==> config.mk <==
export PLATFORM = asap7
export DESIGN_NAME = switch_bank_sequencer_flat
export DESIGN_NICKNAME = d
export VERILOG_FILES = /design/src/rtl/switch_bank_sequencer_if.sv /design/src/rtl/switch_bank_sequencer.sv /design/src/flat_wrapper.sv
export SDC_FILE = /design/constraint.sdc
export NUM_CORES = 1
export LEC_CHECK = 0
export ABC_AREA = 1
export BUFFER_PORTS_ARGS = -buffer_cell BUFx2_ASAP7_75t_R
export CAP_MARGIN = 5
export CORE_UTILIZATION = 51
export CORNER = WC
export DETAILED_ROUTE_END_ITERATION = 16
export GPL_ROUTABILITY_DRIVEN = 0
export PLACE_DENSITY = 0.79
export SLEW_MARGIN = 20
export SYNTH_ARGS = -nofsm -noshare
export SYNTH_HDL_FRONTEND = slang
export SYNTH_SLANG_ARGS = --single-unit
==> constraint.sdc <==
# times in ps, capacitances in fF
create_clock -name clk -period 390 [get_ports clk]
set_input_delay 39 -clock clk [delete_from_list [all_inputs] [get_ports clk]]
set_output_delay 39 -clock clk [all_outputs]
set_load 0.5 [all_outputs]
==> src/rtl/switch_bank_sequencer_if.sv <==
// ---------------------------------------------------------------------------
// switch_bank_sequencer_if
//   Command and switch-status bundle for switch_bank_sequencer.
//
// Handshake: a command transfers on a rising clk edge where req_valid and
// req_ready are both 1. req_ch and req_off are sampled on that same edge.
// The requester holds req_valid, req_ch and req_off stable until that edge.
// req_valid while req_ready is 0 has no effect.
//
// Signals:
//   req_valid  requester -> sequencer  command present
//   req_ready  sequencer -> requester  idle, able to accept
//   req_ch     requester -> sequencer  requested channel index
//   req_off    requester -> sequencer  all-off command (req_ch ignored)
//   sw_en      sequencer -> bank       switch drive, at most one bit set
//   active_ch  sequencer -> requester  index of the closed channel
//   active_vld sequencer -> requester  active_ch is closed and settled
//   busy       sequencer -> requester  sequence in progress
//   done       sequencer -> requester  one-cycle completion pulse
//   err        sequencer -> requester  one-cycle invalid-channel pulse
// ---------------------------------------------------------------------------
interface switch_bank_sequencer_if #(
    parameter int N_CH = 4
);
    localparam int CH_W = $clog2(N_CH);

    logic              req_valid;
    logic              req_ready;
    logic [CH_W-1:0]   req_ch;
    logic              req_off;
    logic [N_CH-1:0]   sw_en;
    logic [CH_W-1:0]   active_ch;
    logic              active_vld;
    logic              busy;
    logic              done;
    logic              err;

    modport master (
        output req_valid, req_ch, req_off,
        input  req_ready, sw_en, active_ch, active_vld, busy, done, err
    );

    modport slave (
        input  req_valid, req_ch, req_off,
        output req_ready, sw_en, active_ch, active_vld, busy, done, err
    );
endinterface

==> src/rtl/switch_bank_sequencer.sv <==
// ---------------------------------------------------------------------------
// switch_bank_sequencer
//   Break-before-make sequencer for a bank of N_CH analog switches/relays.
//   Each accepted command opens every switch for D cycles, then (for a
//   channel select) closes the requested switch and waits S cycles before
//   pulsing done. D = max(DEAD_CYC,1), S = max(SETTLE_CYC,1).
//
// Ports:
//   clk          sole clock, rising edge
//   rst_n        synchronous active-low reset
//   bus          switch_bank_sequencer_if.slave (command + status bundle)
//   o_dbg_state  current FSM state (IDLE=0, BREAK=1, MAKE=2, DONE=3)
//
// Configuration macro:
//   SWSEQ_SAME_CH_SKIP_EN  when defined, re-selecting the already closed and
//                          settled channel completes in one cycle without
//                          opening the switch.
// ---------------------------------------------------------------------------
module switch_bank_sequencer #(
    parameter int N_CH       = 4,
    parameter int DEAD_CYC   = 8,
    parameter int SETTLE_CYC = 16,
    parameter int CNT_W      = 8
) (
    input  logic                    clk,
    input  logic                    rst_n,
    switch_bank_sequencer_if.slave  bus,
    output logic [1:0]              o_dbg_state
);
    localparam int CH_W   = $clog2(N_CH);
    localparam int D_EFF  = (DEAD_CYC   < 1) ? 1 : DEAD_CYC;
    localparam int S_EFF  = (SETTLE_CYC < 1) ? 1 : SETTLE_CYC;
    localparam logic [CNT_W-1:0] D_LD = CNT_W'(D_EFF);
    localparam logic [CNT_W-1:0] S_LD = CNT_W'(S_EFF);

    typedef enum logic [1:0] {
        S_IDLE  = 2'd0,
        S_BREAK = 2'd1,
        S_MAKE  = 2'd2,
        S_DONE  = 2'd3
    } state_t;

    state_t            r_state,      w_state;
    logic [CNT_W-1:0]  r_cnt,        w_cnt;
    logic [CH_W-1:0]   r_ch,         w_ch;
    logic              r_off,        w_off;
    logic [N_CH-1:0]   r_sw_en,      w_sw_en;
    logic [CH_W-1:0]   r_active_ch,  w_active_ch;
    logic              r_active_vld, w_active_vld;
    logic              r_done,       w_done;
    logic              r_err,        w_err;
    logic              r_ready,      w_ready;
    logic              r_busy,       w_busy;

    logic              w_accept;
    logic              w_ch_ok;
    logic              w_skip;
    logic              w_expire;
    logic [N_CH-1:0]   w_onehot;

    // r_ready is only ever 1 in IDLE, so it alone qualifies acceptance.
    assign w_accept = bus.req_valid && r_ready;
    assign w_ch_ok  = (int'(bus.req_ch) < N_CH);
    assign w_expire = (r_cnt <= CNT_W'(1));
    assign w_onehot = {{(N_CH-1){1'b0}}, 1'b1} << r_ch;

`ifdef SWSEQ_SAME_CH_SKIP_EN
    assign w_skip = !bus.req_off && r_active_vld && (bus.req_ch == r_active_ch);
`else
    assign w_skip = 1'b0;
`endif

    always_comb begin
        w_state      = r_state;
        w_cnt        = r_cnt;
        w_ch         = r_ch;
        w_off        = r_off;
        w_sw_en      = r_sw_en;
        w_active_ch  = r_active_ch;
        w_active_vld = r_active_vld;
        w_done       = 1'b0;
        w_err        = 1'b0;
        w_ready      = 1'b0;

        case (r_state)
            S_IDLE: begin
                if (!w_accept) begin
                    w_ready = 1'b1;
                end else if (!bus.req_off && !w_ch_ok) begin
                    // Rejected: stay idle, hold ready low for the err cycle.
                    w_err = 1'b1;
                end else if (w_skip) begin
                    w_state = S_DONE;
                    w_done  = 1'b1;
                    w_ch    = bus.req_ch;
                    w_off   = 1'b0;
                end else begin
                    w_state      = S_BREAK;
                    w_ch         = bus.req_ch;
                    w_off        = bus.req_off;
                    w_sw_en      = '0;
                    w_active_vld = 1'b0;
                    w_cnt        = D_LD;
                end
            end
            S_BREAK: begin
                if (!w_expire) begin
                    w_cnt = r_cnt - CNT_W'(1);
                end else if (r_off) begin
                    w_state = S_DONE;
                    w_done  = 1'b1;
                end else begin
                    w_state     = S_MAKE;
                    w_sw_en     = w_onehot;
                    w_active_ch = r_ch;
                    w_cnt       = S_LD;
                end
            end
            S_MAKE: begin
                if (!w_expire) begin
                    w_cnt = r_cnt - CNT_W'(1);
                end else begin
                    w_state      = S_DONE;
                    w_done       = 1'b1;
                    w_active_vld = 1'b1;
                end
            end
            S_DONE: begin
                w_state = S_IDLE;
                w_ready = 1'b1;
            end
            default: begin
                w_state      = S_IDLE;
                w_sw_en      = '0;
                w_active_vld = 1'b0;
                w_ready      = 1'b1;
            end
        endcase

        w_busy = (w_state != S_IDLE);
    end

    always_ff @(posedge clk) begin
        if (!rst_n) begin
            r_state      <= S_IDLE;
            r_cnt        <= '0;
            r_ch         <= '0;
            r_off        <= 1'b0;
            r_sw_en      <= '0;
            r_active_ch  <= '0;
            r_active_vld <= 1'b0;
            r_done       <= 1'b0;
            r_err        <= 1'b0;
            r_ready      <= 1'b1;
            r_busy       <= 1'b0;
        end else begin
            r_state      <= w_state;
            r_cnt        <= w_cnt;
            r_ch         <= w_ch;
            r_off        <= w_off;
            r_sw_en      <= w_sw_en;
            r_active_ch  <= w_active_ch;
            r_active_vld <= w_active_vld;
            r_done       <= w_done;
            r_err        <= w_err;
            r_ready      <= w_ready;
            r_busy       <= w_busy;
        end
    end

    assign bus.req_ready  = r_ready;
    assign bus.sw_en      = r_sw_en;
    assign bus.active_ch  = r_active_ch;
    assign bus.active_vld = r_active_vld;
    assign bus.busy       = r_busy;
    assign bus.done       = r_done;
    assign bus.err        = r_err;
    assign o_dbg_state    = r_state;
endmodule

==> src/flat_wrapper.sv <==
// flat-port wrapper written by rule: the top's interface ports become plain ports
module switch_bank_sequencer_flat 
#(
    parameter int N_CH       = 4,
    parameter int DEAD_CYC   = 8,
    parameter int SETTLE_CYC = 16,
    parameter int CNT_W      = 8
)
  (clk, rst_n, o_dbg_state, bus_req_valid, bus_req_ch, bus_req_off, bus_req_ready, bus_sw_en, bus_active_ch, bus_active_vld, bus_busy, bus_done, bus_err);
  switch_bank_sequencer_if #(.N_CH(N_CH)) bus_i ();
  input  logic clk;
  input  logic rst_n;
  output logic [1:0] o_dbg_state;
  input wire logic [$bits(bus_i.req_valid)-1:0] bus_req_valid;
  input wire logic [$bits(bus_i.req_ch)-1:0] bus_req_ch;
  input wire logic [$bits(bus_i.req_off)-1:0] bus_req_off;
  output wire logic [$bits(bus_i.req_ready)-1:0] bus_req_ready;
  output wire logic [$bits(bus_i.sw_en)-1:0] bus_sw_en;
  output wire logic [$bits(bus_i.active_ch)-1:0] bus_active_ch;
  output wire logic [$bits(bus_i.active_vld)-1:0] bus_active_vld;
  output wire logic [$bits(bus_i.busy)-1:0] bus_busy;
  output wire logic [$bits(bus_i.done)-1:0] bus_done;
  output wire logic [$bits(bus_i.err)-1:0] bus_err;
  assign bus_i.req_valid = bus_req_valid;
  assign bus_i.req_ch = bus_req_ch;
  assign bus_i.req_off = bus_req_off;
  assign bus_req_ready = bus_i.req_ready;
  assign bus_sw_en = bus_i.sw_en;
  assign bus_active_ch = bus_i.active_ch;
  assign bus_active_vld = bus_i.active_vld;
  assign bus_busy = bus_i.busy;
  assign bus_done = bus_i.done;
  assign bus_err = bus_i.err;
  switch_bank_sequencer #(.N_CH(N_CH), .DEAD_CYC(DEAD_CYC), .SETTLE_CYC(SETTLE_CYC), .CNT_W(CNT_W)) u_core (.clk(clk), .rst_n(rst_n), .bus(bus_i), .o_dbg_state(o_dbg_state));
endmodule
==> flow_summary.yaml, run 1 <==
global_routing:
  grt_usage: 0.0605
  grt_pass1_wl_um: 520
  grt_max_degree: 13
  grt_overflow: 0
  grt_pass1_vias: 1237
clock_network:
  clockBufferDepth: 2
  cts_root_buf: "BUFx2"
  htreeDepth: 1
  cts_buffers: 3
  clk_latency_ps: 71
  clk_pin_slew_ps: 57
  cts_tree: "built"
  cts_sinks: 23
floorplan:
  row_count: 22
  core_um2: 36.2
  io-pin-count: 19
  fp.dieW_um: 8.15
  start_util: 0.533
  die_y_um: 8.15
  die-area_um2: 66.5
route:
  m3WireLength_um: 154
  drt-initial-drc-count: 4
  top_layer: "M5"
  m2Wirelength_um: 114
  wl_m4_um: 22
  avgViaCountPerCell: 5.53
  routed_wl_um: 297
  routedWlPerCell_um: 1.27
  via_count: 1289
  drc: 0
  ant_nets: 0
  detail_route.first_pass.iterations: 2
sta:
  slew_headroom: 0.531
  tns_ps: 0
  fin_crit_sh: 0.965
  drv_slew: 0
  holdWs_ps: 3.72
  rsz0062_at_grt: "no"
  hold_viol_final: 0
  min_period_ps: 377
  tightest_slew_ps: 150
  finalSetupViolCount: 0
  skew_ps: 7.17
  fin_ws_ps: 13.5
  fmax_mhz: 2660
finish:
  final_common_cell: "BUFx2"
  fin_nets: 196
  drive_gt1_frac: 0.302
  multi_input_area_um2: 10.6
  diodes: 0
  area_delta_synth_final_pct: 17.4
  nFillCells: 181
  stdcell_count: 233
  final_cell_mix: "BUFx2, INVx1, DFFHQNx1, AOI21x1, NAND2x1"
  regArea_um2: 6.71
  fin_util: 0.626
setup_path:
  reg2reg_to: "u_core.r_cnt[0]$_SDFFE_PN0P_"
  cp.required_ps: 447
  setup.worst_path.class: "reg -> reg"
  worstPathArrival_ps: 434
  regToRegSetupSlack_ps: 13
  r2r_start: "u_core.o_dbg_state[1]$_SDFF_PN0_"
  cp_max_fo: 10
  crit_path_end_kind: "flip-flop"
  start_kind: "flip-flop"
  reg2reg_depth: 7
synthesis:
  syn_area_per_cell_um2: 0.121
  synth_nets: 166
  ys_types: 23
  synth-seq-cells: 23
  synth_cells: 160
  ys_seq_area_frac: 0.347
  synth.cell_area_um2: 19.3
  yosys_warnings: 1
power:
  p_leak_nw: 263
  pwr_density_cell_nw_per_um2: 13300
  peakVddDrop_mv: 3.40
worst_hold_path:
  hold_path.class: "in -> reg"
  worstHoldEndpoint: "u_core.o_dbg_state[1]$_SDFF_PN0_"
  holdCritStartpoint: "rst_n"
  worstHoldPathCells: 2
run:
  drv_cap: 0
place:
  place_hpwl_um: 252
  dp.cells: 223
  pre_cts_ws_ps: 3.39
  numPortBuffers: 17
status:
  outcome: "complete, no violations"
flip-flops by register name, indices dropped and copies added (netlist names), 2 cells and up:
register              count
u_core.o_dbg_state        2
u_core.bus.sw_en          4
u_core.r_cnt              8
u_core.bus.active_ch      2
u_core.r_ch               2
report_power, final:
part | switching (mW) | internal [mW]
clock network | 0.0159 | 0.00815
logic | 0.111 | 0.0725
registers | 0.0128 | 0.0818
routing by layer:
layer / up-vias / GRT usage
M5: 0 / 0.0156
M7: - / 0
M4: 12 / 0.0272
M6: 0 / 0
M1: 552 / -
M2: 680 / 0.126
M3: 45 / 0.125
critical path, cell delays in order (launching register included):
cell and delay, ps:
DFFHQNx1 114, INVx3 31, NOR2x2 40, AOI21x1 31
OAI21x1 28, BUFx3 50, AND2x2 38, OA21x2 30
cells by family (layout without fill, tap and decap cells):
logic type / Yosys count / count (layout) / share of synthesized area
DFF: 23 / 23 / 0.347
buffers and inverters: 37 / 66 / 0.101
AOI/OAI and AO/OA: 40 / 40 / 0.232
other: 1 / 1 / 0.00227
xor gates and xnor gates: 5 / 5 / 0.0415
and+or+nand+nor: 54 / 54 / 0.276
Yosys cell counts:
library cell	count	area [um^2]
BUFx2	5	0.365
OA21x2	3	0.306
NAND2x1	22	1.92
OR3x1	2	0.175
OA211x2	1	0.117
NAND2x2	2	0.292
AND3x1	6	0.525
TIELOx1	1	0.0437
OR2x2	2	0.175
INVx3	2	0.146
NAND3x1	5	0.802
DFFHQNx1	23	6.71
NOR2x2	2	0.292
NOR2x1	11	0.962
XOR2x2	3	0.481
AO21x1	5	0.437
AND2x2	2	0.175
AOI21x1	22	2.57
INVx1	27	1.18
BUFx6f	1	0.146
XNOR2x2	2	0.321
OAI21x1	9	1.05
INVx2	2	0.117
area by class of cell:
| type | count | share of cell area |
|---|---|---|
| Sequential cell | 23 | 0.296 |
| Tap cell | 44 | 0.0566 |
| Inverter | 31 | 0.0643 |
| Timing Repair Buffer | 31 | 0.101 |
| Multi-Input combinational cell | 99 | 0.468 |
| Tie cell | 1 | 0.00193 |
| Clock buffer | 4 | 0.0129 |
stage by stage:
step	instance area, um^2	total power [mW]
finish	22.7	0.302
global route	22.7	0.315
CTS	22.7	0.303
detailed placement	21.9	0.279
global placement	21.9	0.276
floorplan	19.3	0.255
how the worst max path moves through the flow:
stage	start	to	slack, ps	depth (start not counted)
floorplan	u_core.r_cnt[4]$_SDFFE_PN0P_	u_core.r_cnt[5]$_SDFFE_PN0P_	21	7
global placement	u_core.o_dbg_state[1]$_SDFF_PN0_	u_core.r_cnt[0]$_SDFFE_PN0P_	14	7
global route	u_core.o_dbg_state[1]$_SDFF_PN0_	u_core.r_cnt[0]$_SDFFE_PN0P_	0.8	7
CTS	u_core.o_dbg_state[1]$_SDFF_PN0_	u_core.bus.active_ch[0]$_SDFFE_PN0P_	9	8
finish	u_core.o_dbg_state[1]$_SDFF_PN0_	u_core.r_cnt[0]$_SDFFE_PN0P_	13	7
detailed placement	u_core.o_dbg_state[1]$_SDFF_PN0_	u_core.bus.active_ch[0]$_SDFFE_PN0P_	3	8
what timing repair did:
action | in CTS | in global routing
resized for setup | 0 | 1
endpoints found under the hold margin | 3 | 0
setup endpoints to repair | 2 | 2
hold buffers | 5 | 0
setup buffers | 1 | 0
Power figures use the tool's default switching activity.
==> run 2, diff against run 1 <==
--- a/config.mk
+++ b/config.mk
@@ -8,11 +8,12 @@
 export ABC_AREA = 1
 export BUFFER_PORTS_ARGS = -buffer_cell BUFx2_ASAP7_75t_R
 export CAP_MARGIN = 5
-export CORE_UTILIZATION = 51
+export CORE_UTILIZATION = 57
 export CORNER = WC
 export DETAILED_ROUTE_END_ITERATION = 16
 export GPL_ROUTABILITY_DRIVEN = 0
-export PLACE_DENSITY = 0.79
+export PLACE_DENSITY = 0.86
+export SETUP_SLACK_MARGIN = 10.0
 export SLEW_MARGIN = 20
 export SYNTH_ARGS = -nofsm -noshare
 export SYNTH_HDL_FRONTEND = slang
==> run 2 against run 1 <==
Compared with the run above:
- core utilization up 8.3 points
- largest cell class unchanged
- combinational power rose by 4%
- routed wire length is 0.34% higher
==> flow_summary.yaml, run 2 (synthesis results as in run 1) <==
finish:
  drive_gt1_frac: 0.314
  final_common_cell: "BUFx2"
  nFillCells: 163
  regArea_um2: 6.71
  final_cell_mix: "BUFx2, INVx1, DFFHQNx1, AOI21x1, NAND2x1"
  final_cell_area_um2: 23.2
  diodes: 0
  largest_reg_flops: 8
  fin_nets: 201
  multi_input_area_um2: 10.6
  area_delta_synth_final_pct: 20.3
  regMostFlops: "u_core.r_cnt"
sta:
  slew_headroom: 0.643
  holdWs_ps: 18.1
  hold_viol_final: 0
  fin_crit_sh: 0.950
  tightest_slew_ps: 114
  drv_slew: 0
  finalSetupViolCount: 0
  rsz0062_at_grt: "no"
  fmax_mhz: 2700
  tns_ps: 0
  min_period_ps: 371
  skew_ps: 6.85
run:
  drv_cap: 0
place:
  numPortBuffers: 17
  placed_area_um2: 22.0
  place_hpwl_um: 239
route:
  avgViaCountPerCell: 5.49
  ant_nets: 0
  drc: 0
  via_count: 1295
  routed_wl_um: 298
  routedWlPerCell_um: 1.26
  wl_m4_um: 28
  detail_route.first_pass.iterations: 2
  drt-initial-drc-count: 30
  m2Wirelength_um: 112
  m3WireLength_um: 148
floorplan:
  start_util: 0.589
  row_count: 21
  io-pin-count: 19
  die_y_um: 7.82
  core_um2: 32.8
  die-area_um2: 61.1
  fp.dieW_um: 7.82
setup_path:
  slowest_delay_ps: 124
  setup.worst_path.class: "reg -> reg"
  slowest_stage: "DFFHQNx1"
  start_kind: "flip-flop"
  cp.required_ps: 443
  path_buf_inv: 1
  crit_path_end_kind: "flip-flop"
  cp_max_fo: 10
  crit_family: "flip-flops"
  crit_path_cell_trace: "XNOR2x2 > NAND2x1 > OAI21x1 > BUFx6f > OAI21x1 > NAND2x1 > NOR2x1"
  worstPathArrival_ps: 424
clock_network:
  htreeDepth: 1
  cts_buffers: 3
  cts_tree: "built"
  clk_pin_slew_ps: 61
  cts_root_buf: "BUFx2"
  clockBufferDepth: 2
  clk_latency_ps: 74
  cts_sinks: 23
power:
  switching_share: 0.447
  clkPwrFrac: 0.098
  combPwrFrac: 0.604
  p_leak_nw: 276
  internal-power_mw: 0.176
  pwr-share-seq: 0.298
  power.switching_mw: 0.143
  total_power_mw: 0.319
  peakVddDrop_mv: 7.06
  pwr_density_cell_nw_per_um2: 13700
global_routing:
  grt_overflow: 0
  grt_max_degree: 14
  grt_usage: 0.0685
  grt_pass1_vias: 1280
  grt_pass1_wl_um: 529
worst_hold_path:
  hold_path.class: "in -> reg"
status:
  outcome: "complete, no violations"
-- run 2: changes by cell type in the layout (fill, tap and decap cells not counted), sizes merged --
cell,delta
BUF,+5
-- run 2: stage by stage --
stage | setup WS [ps] | cells | util
after detailed placement | 23.5 | 222 | 0.672
final | 19.4 | 236 | 0.709
after CTS | 12.4 | 232 | 0.698
after global placement | 29.4 | 222 | 0.672
after global routing | 11.1 | 236 | 0.709
after floorplan | 21.4 | 160 | -
-- run 2: final cells by class --
type,count,share of cell area
Tie cell,1,0.00188
Multi-Input combinational cell,99,0.456
Inverter,31,0.0621
Clock buffer,4,0.0182
Tap cell,42,0.0527
Sequential cell,23,0.289
Timing Repair Buffer,36,0.120
-- run 2: final timing paths --
kind,from,end,slack [ps],depth (start not counted)
setup / recovery,u_core.o_dbg_state[0]$_SDFF_PN0_,u_core.r_cnt[6]$_SDFFE_PN0P_,19,7
hold / removal,bus_req_ch[0],u_core.r_ch[0]$_SDFFE_PN0P_,18,3
setup reg to reg,u_core.o_dbg_state[0]$_SDFF_PN0_,u_core.r_cnt[6]$_SDFFE_PN0P_,19,7
hold reg to reg,u_core.r_off$_SDFFE_PN0P_,u_core.r_off$_SDFFE_PN0P_,85,1
-- run 2: per-layer routing --
layer | share of wire | global-route usage
M2 | 0.38 | 0.147
M3 | 0.50 | 0.134
M4 | 0.094 | 0.0326
M5 | 0.030 | 0.0231
M6 | 0 | 0
M7 | 0 | 0
-- run 2: timing repair --
item / CTS / global route
setup buffers: 0 / 4
hold buffers: 6 / 0
hold endpoints to repair: 4 / 0
endpoints found under the setup margin: 0 / 13
gates resized for setup: 0 / 1
-- run 2: worst min-delay path, stage by stage --
cell and delay, ps:
BUFx2 23, BUFx2 26, OA21x2 35
-- run 2: power groups by stage --
stage | logic (mW) | registers (mW) | clock network (mW)
2_1_floorplan | 0.157 | 0.0978 | 0
3_3_place_gp | 0.181 | 0.0973 | 0
3_5_place_dp | 0.184 | 0.0978 | 0
4_1_cts | 0.186 | 0.0951 | 0.0317
5_1_grt | 0.203 | 0.0961 | 0.0333
6_report | 0.192 | 0.0949 | 0.0313
